[config.mk]
export PLATFORM = ihp-sg13g2
export DESIGN_NAME = sram_port_initiator
export DESIGN_NICKNAME = d
export VERILOG_FILES = /design/src/rtl/sram_port_pkg.sv /design/src/rtl/sram_rsp_fifo.sv /design/src/rtl/sram_port_initiator.sv
export SDC_FILE = /design/constraint.sdc
export NUM_CORES = 1
export LEC_CHECK = 0
export CAP_MARGIN = 5
export CORE_MARGIN = 17
export CORE_UTILIZATION = 35
export DETAILED_ROUTE_END_ITERATION = 10
export DONT_BUFFER_PORTS = 1
export MAX_ROUTING_LAYER = Metal4
export PLACE_DENSITY = 0.47
export RECOVER_POWER = 25
export SLEW_MARGIN = 20
export SYNTH_ARGS = -nofsm -noshare
export SYNTH_HDL_FRONTEND = slang
export SYNTH_SLANG_ARGS = --single-unit
[constraint.sdc]
create_clock -name clk0 -period 1.5 [get_ports clk0]
set_input_delay 0.15 -clock clk0 [delete_from_list [all_inputs] [get_ports clk0]]
set_output_delay 0.15 -clock clk0 [all_outputs]
set_load 0.05 [all_outputs]
[src/rtl/sram_port_pkg.sv]
`default_nettype none
// ============================================================================
// sram_port_pkg : shared FSM state type and limits for sram_port_initiator
// Revision 1.0
// ============================================================================
package sram_port_pkg;

  typedef enum logic [0:0] {
    CLEAR = 1'b0,
    RUN   = 1'b1
  } state_e;

  // Smallest legal response FIFO depth
  localparam int RSP_DEPTH_MIN = 3;

endpackage
`default_nettype wire

[src/rtl/sram_rsp_fifo.sv]
`default_nettype none
// ============================================================================
// sram_rsp_fifo : synchronous response FIFO with occupancy count
// Revision 1.0
// ============================================================================
module sram_rsp_fifo #(
  parameter int DATA_WIDTH = 2,
  parameter int RSP_DEPTH  = 4,
  parameter int CNT_WIDTH  = $clog2(RSP_DEPTH + 1)
) (
  input  logic                  clk,
  input  logic                  rst_n,
  input  logic                  push,
  input  logic [DATA_WIDTH-1:0] push_data,
  input  logic                  pop,
  output logic [DATA_WIDTH-1:0] head_data,
  output logic                  head_valid,
  output logic [CNT_WIDTH-1:0]  count
);

  localparam int PTR_WIDTH = (RSP_DEPTH > 1) ? $clog2(RSP_DEPTH) : 1;

  logic [DATA_WIDTH-1:0] mem [RSP_DEPTH];
  logic [PTR_WIDTH-1:0]  wr_ptr;
  logic [PTR_WIDTH-1:0]  rd_ptr;
  logic                  do_push;
  logic                  do_pop;

  // Pointers wrap explicitly so non-power-of-two depths work
  function automatic logic [PTR_WIDTH-1:0] ptr_inc(input logic [PTR_WIDTH-1:0] p);
    return (p == PTR_WIDTH'(RSP_DEPTH - 1)) ? '0 : p + 1'b1;
  endfunction

  assign head_valid = (count != '0);
  assign head_data  = mem[rd_ptr];
  assign do_pop     = pop && head_valid;
  assign do_push    = push && ((count != CNT_WIDTH'(RSP_DEPTH)) || do_pop);

  always_ff @(posedge clk or negedge rst_n) begin
    if (!rst_n) begin
      wr_ptr <= '0;
      rd_ptr <= '0;
      count  <= '0;
      for (int i = 0; i < RSP_DEPTH; i++) begin
        mem[i] <= '0;
      end
    end else begin
      if (do_push) begin
        mem[wr_ptr] <= push_data;
        wr_ptr      <= ptr_inc(wr_ptr);
      end
      if (do_pop) begin
        rd_ptr <= ptr_inc(rd_ptr);
      end
      case ({do_push, do_pop})
        2'b10:   count <= count + 1'b1;
        2'b01:   count <= count - 1'b1;
        default: count <= count;
      endcase
    end
  end

  a_no_overflow: assert property (@(posedge clk) disable iff (!rst_n)
    !(push && !pop && (count == CNT_WIDTH'(RSP_DEPTH))));

endmodule
`default_nettype wire

[src/rtl/sram_port_initiator.sv]
`default_nettype none
// ============================================================================
// sram_port_initiator : valid/ready front end for a 1RW OpenRAM SRAM port
// Revision 1.0
// ============================================================================
module sram_port_initiator
  import sram_port_pkg::*;
#(
  parameter int DATA_WIDTH = 2,
  parameter int ADDR_WIDTH = 4,
  parameter int RSP_DEPTH  = 4,
  parameter int INIT_CLEAR = 1
) (
  input  logic                  clk0,
  input  logic                  rst0_n,
  input  logic                  req_valid,
  output logic                  req_ready,
  input  logic                  req_we,
  input  logic [ADDR_WIDTH-1:0] req_addr,
  input  logic [DATA_WIDTH-1:0] req_wdata,
  output logic                  rsp_valid,
  input  logic                  rsp_ready,
  output logic [DATA_WIDTH-1:0] rsp_rdata,
  output logic                  init_done,
  output logic                  csb0,
  output logic                  web0,
  output logic [ADDR_WIDTH-1:0] addr0,
  output logic [DATA_WIDTH-1:0] din0,
  input  logic [DATA_WIDTH-1:0] dout0
);

  localparam int CNT_WIDTH = $clog2(RSP_DEPTH + 1);
  localparam int SUM_WIDTH = CNT_WIDTH + 1;

  if (RSP_DEPTH < RSP_DEPTH_MIN) begin : g_depth_check
    $error("sram_port_initiator: RSP_DEPTH must be at least %0d", RSP_DEPTH_MIN);
  end

  state_e                state, state_nxt;
  logic [ADDR_WIDTH-1:0] clr_addr, clr_addr_nxt;
  logic                  tag1, tag2;
  logic [CNT_WIDTH-1:0]  fifo_count;
  logic [SUM_WIDTH-1:0]  credit_used;
  logic                  accept;
  logic                  issue, issue_we, issue_read;
  logic [ADDR_WIDTH-1:0] issue_addr;
  logic [DATA_WIDTH-1:0] issue_din;

  // Every read that is in the tag pipe or the FIFO holds one FIFO credit
  assign credit_used = SUM_WIDTH'(fifo_count) + SUM_WIDTH'(tag1) + SUM_WIDTH'(tag2);
  assign req_ready   = init_done && (credit_used < SUM_WIDTH'(RSP_DEPTH));
  assign accept      = req_valid && req_ready;

  always_comb begin
    state_nxt    = state;
    clr_addr_nxt = clr_addr;
    issue        = 1'b0;
    issue_we     = 1'b0;
    issue_read   = 1'b0;
    issue_addr   = addr0;
    issue_din    = din0;
    case (state)
      CLEAR: begin
        issue        = 1'b1;
        issue_we     = 1'b1;
        issue_addr   = clr_addr;
        issue_din    = '0;
        clr_addr_nxt = clr_addr + 1'b1;
        if (clr_addr == '1) begin
          state_nxt = RUN;
        end
      end
      RUN: begin
        if (accept) begin
          issue      = 1'b1;
          issue_we   = req_we;
          issue_read = !req_we;
          issue_addr = req_addr;
          if (req_we) begin
            issue_din = req_wdata;
          end
        end
      end
      default: state_nxt = RUN;
    endcase
  end

  always_ff @(posedge clk0 or negedge rst0_n) begin
    if (!rst0_n) begin
      state    <= (INIT_CLEAR != 0) ? CLEAR : RUN;
      clr_addr <= '0;
    end else begin
      state    <= state_nxt;
      clr_addr <= clr_addr_nxt;
    end
  end

  always_ff @(posedge clk0 or negedge rst0_n) begin
    if (!rst0_n) begin
      csb0      <= 1'b1;
      web0      <= 1'b1;
      addr0     <= '0;
      din0      <= '0;
      init_done <= 1'b0;
      tag1      <= 1'b0;
      tag2      <= 1'b0;
    end else begin
      csb0      <= !issue;
      web0      <= !issue_we;
      addr0     <= issue_addr;
      din0      <= issue_din;
      // Lags entry to RUN by one cycle, which also idles the port after the sweep
      init_done <= init_done || (state == RUN);
      tag1      <= issue_read;
      tag2      <= tag1;
    end
  end

  sram_rsp_fifo #(
    .DATA_WIDTH (DATA_WIDTH),
    .RSP_DEPTH  (RSP_DEPTH),
    .CNT_WIDTH  (CNT_WIDTH)
  ) u_rsp_fifo (
    .clk        (clk0),
    .rst_n      (rst0_n),
    .push       (tag2),
    .push_data  (dout0),
    .pop        (rsp_ready),
    .head_data  (rsp_rdata),
    .head_valid (rsp_valid),
    .count      (fifo_count)
  );

endmodule
`default_nettype wire

=== Yosys cells after proc, flatten, opt, wreduce, memory -nomap -nowiden ===
Index checks and enable logic that the tools add are counted.
Widths: inputs -> output; s select.

* Eq/ne operators: 8
* $add $sub $neg: 7
* Mux-type cells: 22
* $lt $le $gt $ge: 4
* Bitwise logic cells: 3
* Reductions and logical operators: 13

{| class="wikitable"
|+ Operator list
! kind !! number
|-
| $mux 2 || 7
|-
| $bwmux 8 || 1
|-
| $pmux 4 s2 || 1
|-
| $eq 2x2->1 const B || 3
|-
| $ge 3x3->1 const B || 2
|-
| $mux 1 || 6
|-
| $not 2->3 || 2
|-
| $pmux 3 s2 || 1
|-
| $logic_and 1x1->1 || 5
|-
| $add 2x1->2 const B || 2
|-
| $add 3x1->4 || 1
|-
| $add 4x1->4 || 1
|-
| $add 4x1->4 const B || 1
|-
| $bmux 2 s2 || 1
|-
| $demux 2 s2 || 1
|-
| $eq 4x4->1 const B || 1
|-
| $lt 4x3->1 const B || 1
|-
| $mux 4 || 1
|-
| $pmux 1 s2 || 2
|-
| $pmux 2 s2 || 1
|-
| $add 3x1->3 const B || 1
|-
| $logic_not 1->1 || 3
|-
| $lt 3x1->1 const B || 1
|-
| $ne 3x3->1 const B || 1
|-
| 9 further kinds || 10
|}

* Input port bits: 13
* Logic and storage cells: 73
* Register bits after elaboration: 31

=== Depth between registers and ports, before layout ===
Gate-level depths: netlist (run 1).

* Word-level depth: 8
* Gate-level depth with buffers: 6
* Mapped depth without buffers: 4

=== By module ===
A second synthesis (run 1) with hierarchy kept.

* Cells, all modules: 130
* Area, all modules: 2687.0 um2

{| class="wikitable"
|+ By module, submodules not included
! module !! cells an instance !! area each (um2) !! sequential area each (um2) !! times used
|-
| sram_rsp_fifo || 66 || 1435.2 || 734.8 || 1
|-
| sram_port_initiator || 64 || 1251.8 || 783.8 || 1
|}

=== Least setup slack after synthesis (run 1) ===
Ideal clock, no wire load.

* Path type: flip-flop to flip-flop
* Start point: register init_done
* End point: register addr0[1]
* Arrival time: 0.965 ns
* Slack: 0.416 ns
* Clock period less this slack: 1.084 ns
* Stages on the path, launching flop included: 6
* Cell sequence: dfrbpq_1 -> nand2b_1 -> a221oi_1 -> buf_2 -> nand3_1 -> a21o_1

* Cells in the longest elaborated chain, start to end: 3

{| class="wikitable"
|+ Ends and longest elaborated chain
! item !! RTL line !! RTL
|-
| start, declared || sram_port_initiator.sv:24 || <nowiki>output logic init_done,</nowiki>
|-
| start signal, assigned || sram_port_initiator.sv:113 || <nowiki>init_done <= init_done || (state == RUN);</nowiki>
|-
| $logic_and 1x1->1 || sram_port_initiator.sv:51 || <nowiki>assign req_ready = init_done && (credit_used < SUM_WIDTH'(RSP_DEPTH));</nowiki>
|-
| named net req_ready || sram_port_initiator.sv:17 || <nowiki>output logic req_ready,</nowiki>
|-
| $logic_and 1x1->1 || sram_port_initiator.sv:52 || <nowiki>assign accept = req_valid && req_ready;</nowiki>
|-
| $ne 2x1->1 (no line) || -- ||
|-
| end signal, assigned || sram_port_initiator.sv:110 || <nowiki>addr0 <= issue_addr;</nowiki>
|-
| end, declared || sram_port_initiator.sv:27 || <nowiki>output logic [ADDR_WIDTH-1:0] addr0,</nowiki>
|}

The timed path passes the listed nets, and every way through them passes these cells.
A chain may end at the register's enable or synchronous reset.

=== Worst setup path in the final report (run 1) ===
* Start point: register tag2
* End point: output port req_ready

* Cells in the longest elaborated chain, start to end: 3

{| class="wikitable"
|+ Ends and longest elaborated chain
! item !! RTL line !! RTL
|-
| start, declared || sram_port_initiator.sv:41 || <nowiki>logic tag1, tag2;</nowiki>
|-
| start signal, assigned || sram_port_initiator.sv:115 || <nowiki>tag2 <= tag1;</nowiki>
|-
| $add 4x1->4 || sram_port_initiator.sv:50 || <nowiki>assign credit_used = SUM_WIDTH'(fifo_count) + SUM_WIDTH'(tag1) + SUM_WIDTH'(tag2);</nowiki>
|-
| $lt 4x3->1 || sram_port_initiator.sv:51 ||
|-
| $logic_and 1x1->1 || sram_port_initiator.sv:51 ||
|-
| end, declared || sram_port_initiator.sv:17 ||
|}

No other way between the ends.

==> summary.md, run 1 <==
| Metric | Value |
|---|---|
| Initial drt markers | `61` |
| Fmax | `800 MHz` |
| Req. time, crit path | `1.35 ns` |
| Drt drc | `0` |
| Routed len/inst | `28.3 microns` |
| RSZ-0062 raised after global routing | `no` |
| Die W | `123 microns` |
| Initial core utilization | `36.1%` |
| Worst hold path type | `input port to async pin` |
| CP arrival | `1.10 ns` |
| Skew final | `0.00644 ns` |
| Critical path type | `register to primary output` |
| Pins Over Slew Limit | `0` |
| Commonest non-fill, non-tap cells in the layout | `dfrbpq_1 (31), nand2_1 (11), o21ai_1 (11), mux2_1 (11)` |
| R2R Path End | `addr0[0]$_DFFE_PN0P_` |
| Critical path launch point | `tag2$_DFF_PN0_` |
| CTS sink cnt | `31` |
| Reg2Reg Depth | `5` |
| Worst Max-Slew Pin Slew | `0.277 ns` |
| Antenna viol nets, final | `0` |
| Gr usage total | `6.03%` |
| Die height | `123 microns` |
| Vias/cell | `6.61` |
| CTS tree | `done` |
| Placed cell areas | `2720 sq um` |
| Mapped cell area | `2770 sq um` |
| Area of the multi-input gates | `1100 sq um` |
| Global placer's final weighted congestion | `0.637` |
| CTS resizes | `0` |
| Max-fanout violation count | `0` |
| GRT overflow | `0` |
| # rows | `23` |
| Metal3 routed WL | `1960 microns` |
| Metal4 WL | `31 microns` |
| Layout fillers | `488` |
| First-pass GRT wire length | `6880 microns` |
| Clk buf depth | `2` |
| CP endpoint kind | `primary output` |
| Root buffer selected by CTS | `buf_4` |
| Main synth FF type | `dfrbpq_1` |
| Final core utilization | `37.4%` |
| Setup_tns | `0 ns` |
| Synth cell types | `31` |
| Die Area | `15100 sq um` |
| Cell count after synthesis | `139` |
| Slew HR | `89.0%` |
| Worst r2r src | `tag2$_DFF_PN0_` |
| Vias in the first global route | `1051` |
| Antenna diode count | `0` |
| Final hold slack | `0.0267 ns` |
| Synth Warn # | `1` |
| Final Hold Vio Count | `0` |
| Top-level port count | `26` |
| Worst setup SP type | `register` |
| Worst VDD drop | `3320 uV` |
| I/O Buffers | `0` |
| Layout Nets | `166` |
| H-tree depth | `3` |
| Antenna violations before repair | `0` |
| WL Metal2 | `2310 microns` |
| Static Leak | `312 nW` |
| Layout area overhead | `3.40%` |
| #FFs+latches synth | `31` |
| Setup crit end | `req_ready` |
| 1st-pass router iterations | `4` |
| Clock slew at reported path FFs | `0.04 ns` |
| Synth Net Count | `152` |
| Critical-path maximum fanout | `5` |
| Share of cells above drive strength 1 | `7.89%` |
| Max cap viols | `0` |
| Commonest non-fill, non-tap cell in the layout | `dfrbpq_1` |
| Detailed Place HPWL | `3170 microns` |
| Register Area | `1520 sq um` |
| Core ar. | `7680 sq um` |
| Final period util | `83.3%` |
| Final Cell Area | `2870 sq um` |
| Setup-failing EPs final | `0` |
| Routed wire length | `4310 microns` |
| Largest net degree at the start of global routing | `32` |
| Via count | `1005` |
| Worst-skew pair later-pin latency | `0.22 ns` |
| Synth Area per Inst | `20.0 sq um` |
| Setup WS post-layout | `0.250 ns` |
| Pre-CTS setup slack | `0.311 ns` |
| R2R Setup Slk | `0.31 ns` |
| CTS Buf Count | `9` |
| Fin crit period | `1.25 ns` |
| Status | `finished, final reports clean` |
| Tapcells | `0` |
| Power per Cell Area | `873 nW/um^2` |
| Sequential fraction of the synthesis area | `54.7%` |
## Yosys cell counts (2+ instances only)
cell type	count	area share [%]
and2_1	6	2.0
xnor2_1	6	3.1
buf_2	2	0.65
mux4_1	2	2.7
or2_1	3	0.98
nor2_1	6	1.6
dfrbpq_1	31	55
inv_1	5	0.98
nand2b_1	5	1.6
nor2b_1	5	1.6
a21oi_1	6	2.0
buf_4	2	1.0
nor3_1	2	0.65
or3_1	2	0.92
a21o_1	2	0.92
nand2_1	11	2.9
and3_1	4	1.8
o21ai_1	11	3.6
nor3_2	2	1.2
a22oi_1	3	1.2
nand3_1	3	0.98
mux2_1	11	7.2
## critical path, cell delays in order, from the launching register on
cell and delay, ns:
dfrbpq_1 0.21, or2_1 0.12, a221oi_1 0.25, buf_1 0.31
## flip-flops by register name, indices dropped and copies added (netlist names)
register           cells
addr0                  4
clr_addr               4
csb0                   1
din0                   2
init_done              1
state                  1
tag1                   1
tag2                   1
u_rsp_fifo.count       3
u_rsp_fifo.mem         8
u_rsp_fifo.rd_ptr      2
u_rsp_fifo.wr_ptr      2
web0                   1
## kinds of logic (layout without fill, tap and decap cells)
group,count (synthesis),after routing,synth area share (%)
AND/OR/NAND/NOR,53,53,18.1
flip-flops,31,31,54.7
AO/OA/AOI/OAI,23,23,8.17
multiplexers,13,13,9.94
buffers and inverters,12,25,5.43
XOR/XNOR,7,7,3.66
## stage by stage
step           total power, mW  cells
2_1_floorplan             2.03    139
3_3_place_gp              2.10    141
3_5_place_dp              2.11    141
4_1_cts                   2.53    152
5_1_grt                   2.62    152
6_report                  2.50    152
## final cells by class
class,instances,share of cell area (%)
repair buffers,10,2.85
flip-flops and latches,31,52.9
clock inverters,1,0.190
inverters,5,0.949
multi-input cells,96,38.5
clock buffers,9,4.55
## layer usage
| metal | GRT usage, % | part of all wire, % | up-vias |
|---|---|---|---|
| Metal1 | - | - | 531 |
| Metal2 | 11.1 | 54 | 462 |
| Metal3 | 6.77 | 46 | 12 |
| Metal4 | 0 | 0.72 | 0 |
| Metal5 | - | 0 | - |
## worst min-delay path by stage
| stage | startpoint | endpoint | slack [ns] | depth (start not counted) |
|---|---|---|---|---|
| finish | rst0_n | u_rsp_fifo.wr_ptr[0]$_DFFE_PN0P_ | 0.03 | 0 |
| global route | rst0_n | clr_addr[2]$_DFFE_PN0N_ | 0.007 | 0 |
| CTS | rst0_n | clr_addr[2]$_DFFE_PN0N_ | 0.03 | 0 |
| detailed placement | req_we | tag1$_DFF_PN0_ | 0.21 | 1 |
| global placement | req_we | tag1$_DFF_PN0_ | 0.21 | 1 |
| floorplan | req_we | tag1$_DFF_PN0_ | 0.21 | 1 |
## power breakdown
group	total (mW)	internal (mW)	switching, mW
clock network	0.412	0.221	0.191
logic	0.513	0.233	0.279
registers	1.58	1.41	0.168
## what timing repair did
item / in CTS / in global routing
endpoints found under the setup margin: 0 / 0
setup buffers: 0 / 0
hold buffers: 1 / 0
endpoints found under the hold margin: 1 / 0
Power figures use the tool's default switching activity.
==> run 2: changes to the inputs <==
--- a/config.mk
+++ b/config.mk
@@ -11,7 +11,7 @@
 export DETAILED_ROUTE_END_ITERATION = 10
 export DONT_BUFFER_PORTS = 1
 export MAX_ROUTING_LAYER = Metal4
-export PLACE_DENSITY = 0.47
+export PLACE_DENSITY = 0.48
 export RECOVER_POWER = 25
 export SLEW_MARGIN = 20
 export SYNTH_ARGS = -nofsm -noshare
==> constraint.sdc (replaced) <==
create_clock -name clk0 -period 1.06 [get_ports clk0]
set_input_delay 0.106 -clock clk0 [delete_from_list [all_inputs] [get_ports clk0]]
set_output_delay 0.106 -clock clk0 [all_outputs]
set_load 0.05 [all_outputs]
==> run 2 against run 1 <==
Effect of this change:
- non-clock buffer count is 28 higher
- flip-flop and latch count stayed put
- routed wire length is 12% higher
- worst setup slack worse by 0.21 ns
- global-route usage is 0.35 points higher
- clock skew is 0.00098 ns higher
- largest cell class unchanged
- highest routed layer unchanged
==> summary.md, run 2 (synthesis gave the netlist of run 1 again) <==
| Metric | Value |
|---|---|
| Status | `finished, final reports clean` |
| Worst-skew pair later-pin latency | `0.22 ns (about the same)` |
| Routed wire length | `4840 microns (+12%)` |
| CTS tree | `done` |
| # rows | `23 (unchanged)` |
| First-pass GRT wire length | `7440 microns (+8.2%)` |
| Clk buf depth | `2 (unchanged)` |
| Die Area | `15100 sq um (unchanged)` |
| Routed len/inst | `26.0 microns (-8.2%)` |
| Req. time, crit path | `0.95 ns (-0.40 ns)` |
| Hold Path Cell Cnt | `2` |
| Core ar. | `7680 sq um (unchanged)` |
| Critical-path maximum fanout | `5 (unchanged)` |
| Max cap viols | `0 (unchanged)` |
| Worst setup SP type | `register` |
| Setup WS post-layout | `0.0406 ns (-0.209 ns)` |
| CTS sink cnt | `31 (unchanged)` |
| Setup_tns | `0 ns (unchanged)` |
| Skew final | `0.00742 ns (+0.000982 ns)` |
| Detailed Place HPWL | `3260 microns (+3.0%)` |
| Layout fillers | `478 (-2.0%)` |
| Vias/cell | `5.98 (-9.6%)` |
| Worst Max-Slew Pin Slew | `0.244 ns (-0.0324 ns)` |
| Biggest regs | `u_rsp_fifo.mem (8), addr0 (4), clr_addr (4)` |
| Max-fanout violation count | `0 (unchanged)` |
| Final core utilization | `42.2% (+4.9 points)` |
| Largest register FFs | `8 (unchanged)` |
| Pins Over Slew Limit | `0 (unchanged)` |
| Die height | `123 microns (unchanged)` |
| Antenna diode count | `0 (unchanged)` |
| Global placer's final weighted congestion | `0.581 (-8.7%)` |
| Critical path type | `register to primary output` |
| CP endpoint kind | `primary output` |
| Pre-CTS setup slack | `0.0577 ns (-0.253 ns)` |
| Die W | `123 microns (unchanged)` |
| Root buffer selected by CTS | `buf_4` |
| Vias in the first global route | `1177 (+12%)` |
| Largest net degree at the start of global routing | `15 (-53%)` |
| Largest stage delay, worst path | `0.20 ns (-0.11 ns)` |
| Worst path cell trace | `or2_1, a221oi_1, buf_2, buf_8` |
| Top-level port count | `26 (unchanged)` |
| Reg2Reg Depth | `5 (unchanged)` |
| Antenna violations before repair | `0 (unchanged)` |
| Drt drc | `0 (unchanged)` |
| Worst VDD drop | `5650 uV (+70%)` |
| CTS Buf Count | `9 (unchanged)` |
| Antenna viol nets, final | `0 (unchanged)` |
| Gr usage total | `6.38% (+0.35 points)` |
| Final period util | `96.2%` |
| Initial core utilization | `36.1% (unchanged)` |
| Power per Cell Area | `1150 nW/um^2 (+32%)` |
| Worst hold path type | `input port to register` |
| GRT overflow | `0 (unchanged)` |
| Slowest-stage cell, CP | `dfrbpq_2` |
| Largest Register | `u_rsp_fifo.mem` |
| Crit-path leading delay family | `buffers and inverters` |
| I/O Buffers | `0 (unchanged)` |
| CP arrival | `0.91 ns (-0.19 ns)` |
| Share of cells above drive strength 1 | `12.4% (+4.5 points)` |
| CP bufs+invs | `2 (+1)` |
| Tapcells | `0 (unchanged)` |
| Layout area overhead | `16.9%` |
| Clock slew at reported path FFs | `0.04 ns (about the same)` |
| Fin crit period | `1.02 ns` |
| Fmax | `981 MHz` |
| Critical path depth | `4 (+1)` |
| Setup-failing EPs final | `0 (unchanged)` |
| Slew HR | `90.3% (+1.3 points)` |
| Final Hold Vio Count | `0 (unchanged)` |
| Layout Nets | `194 (+17%)` |
| Commonest non-fill, non-tap cells in the layout | `dfrbpq_1 (28), buf_1 (28), nand2_1 (11), o21ai_1 (11), mux2_1 (11)` |
| 1st-pass router iterations | `4 (unchanged)` |
| Initial drt markers | `92 (+51%)` |
| Static Leak | `293 nW (-6.1%)` |
| H-tree depth | `3 (unchanged)` |
| Via count | `1112 (+11%)` |
| RSZ-0062 raised after global routing | `yes` |
## run 2: changes by cell type in the layout (fill, tap and decap cells not counted)
cell | previous run | this run
nor3_2 | 2 | 3
buf_1 | 9 | 28
nor2b_1 | 5 | 4
nor3_1 | 2 | 1
dlygate4sd3_1 | 1 | 10
buf_8 | 0 | 1
buf_4 | 9 | 10
dfrbpq_1 | 31 | 28
nor2b_2 | 0 | 1
dfrbpq_2 | 0 | 3
buf_2 | 0 | 4
## run 2: through the flow
stage	power [mW]	instances	hold WS [ns]	area (sq um)
2_1_floorplan	2.88	139	0.162	2780
3_3_place_gp	3.00	152	0.171	2800
3_5_place_dp	3.01	152	0.165	2800
4_1_cts	3.74	175	0.00486	3100
5_1_grt	3.91	186	0.000113	3240
6_report	3.74	186	0.0189	3240
## run 2: cell type report
| class | count | area [sq um] | area share (%) |
|---|---|---|---|
| sequential | 31 | 1520 | 47.0 |
| multi-input combinational | 96 | 1120 | 34.4 |
| timing repair buffer | 38 | 397 | 12.2 |
| clock buffer | 15 | 174 | 5.37 |
| inverter | 5 | 27.2 | 0.839 |
| clock inverter | 1 | 5.44 | 0.168 |
## run 2: path summary, 6_finish.rpt
check,endpoint,slack (ns),from
worst min-delay path,tag1$_DFF_PN0_,0.02,req_valid
max in group asynchronous,u_rsp_fifo.count[2]$_DFFE_PN0P_,0.30,rst0_n
worst max register to register,addr0[1]$_DFFE_PN0P_,0.05,tag1$_DFF_PN0_
worst max-delay path,req_ready,0.04,tag1$_DFF_PN0_
min in group asynchronous,u_rsp_fifo.mem[4]$_DFFE_PN0P_,0.44,rst0_n
worst min register to register,tag2$_DFF_PN0_,0.30,tag1$_DFF_PN0_
## run 2: timing repair
action / CTS / global route
endpoints found under the hold margin: 16 / 9
cloned: 0 / 0
hold buffers: 5 / 5
pin swaps: 1 / 2
resized for setup: 6 / 5
setup buffers: 2 / 3
setup endpoints to repair: 2 / 13
## run 2: layer usage
metal,global-route usage (%),wire length [microns]
Metal3,7.74,2270
Metal2,10.9,2480
Metal5,-,0
Metal4,0,89
## run 2: report_power, final
| group | total (mW) | switching [mW] | internal, mW |
|---|---|---|---|
| Clock | 0.665 | 0.288 | 0.376 |
| Combinational | 0.922 | 0.510 | 0.412 |
| Sequential | 2.15 | 0.152 | 2.00 |
==> run 3: changes to the inputs <==
--- a/config.mk
+++ b/config.mk
@@ -11,7 +11,7 @@
 export DETAILED_ROUTE_END_ITERATION = 10
 export DONT_BUFFER_PORTS = 1
 export MAX_ROUTING_LAYER = Metal4
-export PLACE_DENSITY = 0.48
+export PLACE_DENSITY = 0.47
 export RECOVER_POWER = 25
 export SLEW_MARGIN = 20
 export SYNTH_ARGS = -nofsm -noshare
==> constraint.sdc (replaced) <==
create_clock -name clk0 -period 1.1 [get_ports clk0]
set_input_delay 0.11 -clock clk0 [delete_from_list [all_inputs] [get_ports clk0]]
set_output_delay 0.11 -clock clk0 [all_outputs]
set_load 0.05 [all_outputs]
==> run 3 against run 2 <==
Effect of this change:
- first-iteration DRC count down 46%
- non-clock buffer count down 6
- utilization down 1.7 points
- sequential share of layout area up 1.9 points
- design area down 4.0%
- routed wire length down 4.1%
- count of clock-buffer cells in the layout down 6
- hold slack worse by 0.0014 ns
- global-route usage down 0.18 points
==> summary.md, run 3 (synthesis gave the netlist of run 1 again) <==
| Metric | Value |
|---|---|
| Status | `finished, final reports clean` |
| Global placer's final weighted congestion | `0.633 (+8.8%)` |
| Slowest-stage cell, CP | `dfrbpq_2` |
| Drt drc | `0 (unchanged)` |
| CTS Buf Count | `9 (unchanged)` |
| Root buffer selected by CTS | `buf_4` |
| Flop pwr share | `60.8% (+3.2 points)` |
| Setup-failing EPs final | `0 (unchanged)` |
| Fmax | `981 MHz` |
| Antenna violations before repair | `0 (unchanged)` |
| Detailed Place HPWL | `3220 microns (-1.4%)` |
| # rows | `23 (unchanged)` |
| I/O Buffers | `0 (unchanged)` |
| Placed cell areas | `2770 sq um (-1.2%)` |
| Worst r2r src | `tag2$_DFF_PN0_` |
| Critical path depth | `4 (unchanged)` |
| Layout area overhead | `12.3%` |
| Static Leak | `297 nW (+1.4%)` |
| Antenna viol nets, final | `0 (unchanged)` |
| Die W | `123 microns (unchanged)` |
| Worst Max-Slew Pin Slew | `0.256 ns (+0.0115 ns)` |
| GRT overflow | `0 (unchanged)` |
| Vias/cell | `6.14 (+2.8%)` |
| Layout Nets | `188 (-3.1%)` |
| Commonest non-fill, non-tap cell in the layout | `dfrbpq_1` |
| Layout fillers | `489 (+2.3%)` |
| RSZ-0062 raised after global routing | `yes` |
| Vias in the first global route | `1062 (-9.8%)` |
| Reg2Reg Depth | `5 (unchanged)` |
| CP arrival | `0.91 ns (about the same)` |
| Gr usage total | `6.19% (-0.18 points)` |
| First-pass GRT wire length | `7150 microns (-4.0%)` |
| Core ar. | `7680 sq um (unchanged)` |
| Worst-skew pair later-pin latency | `0.22 ns (about the same)` |
| Fin crit period | `1.02 ns` |
| Top-level port count | `26 (unchanged)` |
| Slew HR | `89.8% (-0.46 points)` |
| R2R Path End | `din0[1]$_DFFE_PN0P_` |
| Worst VDD drop | `4940 uV (-13%)` |
| Max cap viols | `0 (unchanged)` |
| Worst path cell trace | `or2_1, a221oi_1, buf_2, buf_8` |
| Pins Over Slew Limit | `0 (unchanged)` |
| Antenna diode count | `0 (unchanged)` |
| Inst Count DP | `148 (-2.6%)` |
| Worst setup SP type | `register` |
| Critical path launch point | `tag2$_DFF_PN0_` |
| Power per Cell Area | `1120 nW/um^2 (-3.1%)` |
| Die height | `123 microns (unchanged)` |
| Metal3 routed WL | `2130 microns (-6.1%)` |
| Req. time, crit path | `0.99 ns (+0.04 ns)` |
| Share of cells above drive strength 1 | `9.77% (-2.6 points)` |
| Switching part of the total power | `25.6% (+0.18 points)` |
| H-tree depth | `3 (unchanged)` |
| Skew final | `0.00345 ns (-0.00397 ns)` |
| CTS sink cnt | `31 (unchanged)` |
| Worst hold path type | `input port to register` |
| Final period util | `92.6%` |
| Clock share of power | `16.1% (-1.7 points)` |
| Setup crit end | `req_ready` |
| Final Hold Vio Count | `0 (unchanged)` |
| 1st-pass router iterations | `4 (unchanged)` |
| CP bufs+invs | `2 (unchanged)` |
| Critical path type | `register to primary output` |
| Clock slew at reported path FFs | `0.04 ns (about the same)` |
| Die Area | `15100 sq um (unchanged)` |
| Tapcells | `0 (unchanged)` |
| Max-fanout violation count | `0 (unchanged)` |
| Comb power frac | `23.1% (-1.6 points)` |
| Layout Cells excl Fill | `174 (-6.5%)` |
| Sw power | `0.891 mW (-6.3%)` |
| Via count | `1069 (-3.9%)` |
| R2R Setup Slk | `0.10 ns (+0.05 ns)` |
| Largest register FFs | `8 (unchanged)` |
| CTS tree | `done` |
| P_int | `2.59 mW (-7.2%)` |
| Commonest non-fill, non-tap cells in the layout | `dfrbpq_1 (28), buf_1 (22), nand2_1 (11), o21ai_1 (11), mux2_1 (11)` |
| Initial core utilization | `36.1% (unchanged)` |
| Clk buf depth | `2 (unchanged)` |
| WL Metal2 | `2490 microns (+0.48%)` |
| HP Start | `rsp_ready` |
| Largest Register | `u_rsp_fifo.mem` |
| Biggest regs | `u_rsp_fifo.mem (8), addr0 (4), clr_addr (4)` |
| Crit-path leading delay family | `buffers and inverters` |
| Metal4 WL | `18 microns (-80%)` |
| Initial drt markers | `50 (-46%)` |
| Largest stage delay, worst path | `0.20 ns (about the same)` |
| Routed len/inst | `26.7 microns (+2.5%)` |
| Routed wire length | `4640 microns (-4.1%)` |
| Critical-path maximum fanout | `5 (unchanged)` |
| Largest net degree at the start of global routing | `20 (+5)` |
| Final Cell Area | `3120 sq um (-4.0%)` |
| CP endpoint kind | `primary output` |
==> run 3: cell type report <==
| cell class | count | area, sq um | share of cell area (%) |
|---|---|---|---|
| clock buffers | 9 | 131 | 4.19 |
| clock inverters | 1 | 5.44 | 0.175 |
| inverters | 5 | 27.2 | 0.874 |
| multi-input cells | 96 | 1100 | 35.5 |
| flip-flops and latches | 31 | 1520 | 48.9 |
| repair buffers | 32 | 323 | 10.4 |
==> run 3: power by group through the flow <==
stage / combinational (mW) / clock, mW / sequential (mW)
after global placement: 0.751 / 0 / 2.13
after detailed placement: 0.759 / 0 / 2.13
after global routing: 0.870 / 0.635 / 2.15
final: 0.803 / 0.559 / 2.12
after CTS: 0.793 / 0.581 / 2.12
after floorplan: 0.649 / 0 / 2.12
==> run 3: repair_timing <==
item,in CTS,in global routing
gates resized for setup,3,3
pin swaps,1,3
setup buffers,3,2
hold endpoints to repair,20,8
endpoints found under the setup margin,1,6
hold buffers,3,5
==> run 3: stage by stage <==
stage | worst slack (ns) | power (mW) | util (%) | setup TNS (ns) | hold slack, ns
floorplan | 0.0163 | 2.77 | - | 0 | 0.166
global placement | 0.0962 | 2.88 | 36.1 | 0 | 0.174
detailed placement | 0.0672 | 2.89 | 36.1 | 0 | 0.169
CTS | 0.00502 | 3.49 | 38.9 | 0 | 0.000287
global route | -0.0182 | 3.66 | 40.6 | -0.0182 | 0.000229
finish | 0.0811 | 3.48 | 40.6 | 0 | 0.0174
==> run 3: layer usage <==
metal | part of all wire [%] | global-route usage, % | vias up
Metal1 | - | - | 583
Metal2 | 54 | 11.1 | 481
Metal3 | 46 | 7.12 | 5
Metal4 | 0.39 | 0 | 0
Metal5 | 0 | - | -
==> run 3: how the worst min path moves through the flow <==
stage	end	slack (ns)	depth (start not counted)
2_1_floorplan	tag1$_DFF_PN0_	0.17	1
3_3_place_gp	tag1$_DFF_PN0_	0.17	1
3_5_place_dp	tag1$_DFF_PN0_	0.17	1
4_1_cts	u_rsp_fifo.rd_ptr[0]$_DFFE_PN0P_	0.0003	2
5_1_grt	din0[0]$_DFFE_PN0P_	0.0002	1
6_report	u_rsp_fifo.rd_ptr[1]$_DFFE_PN0P_	0.02	2
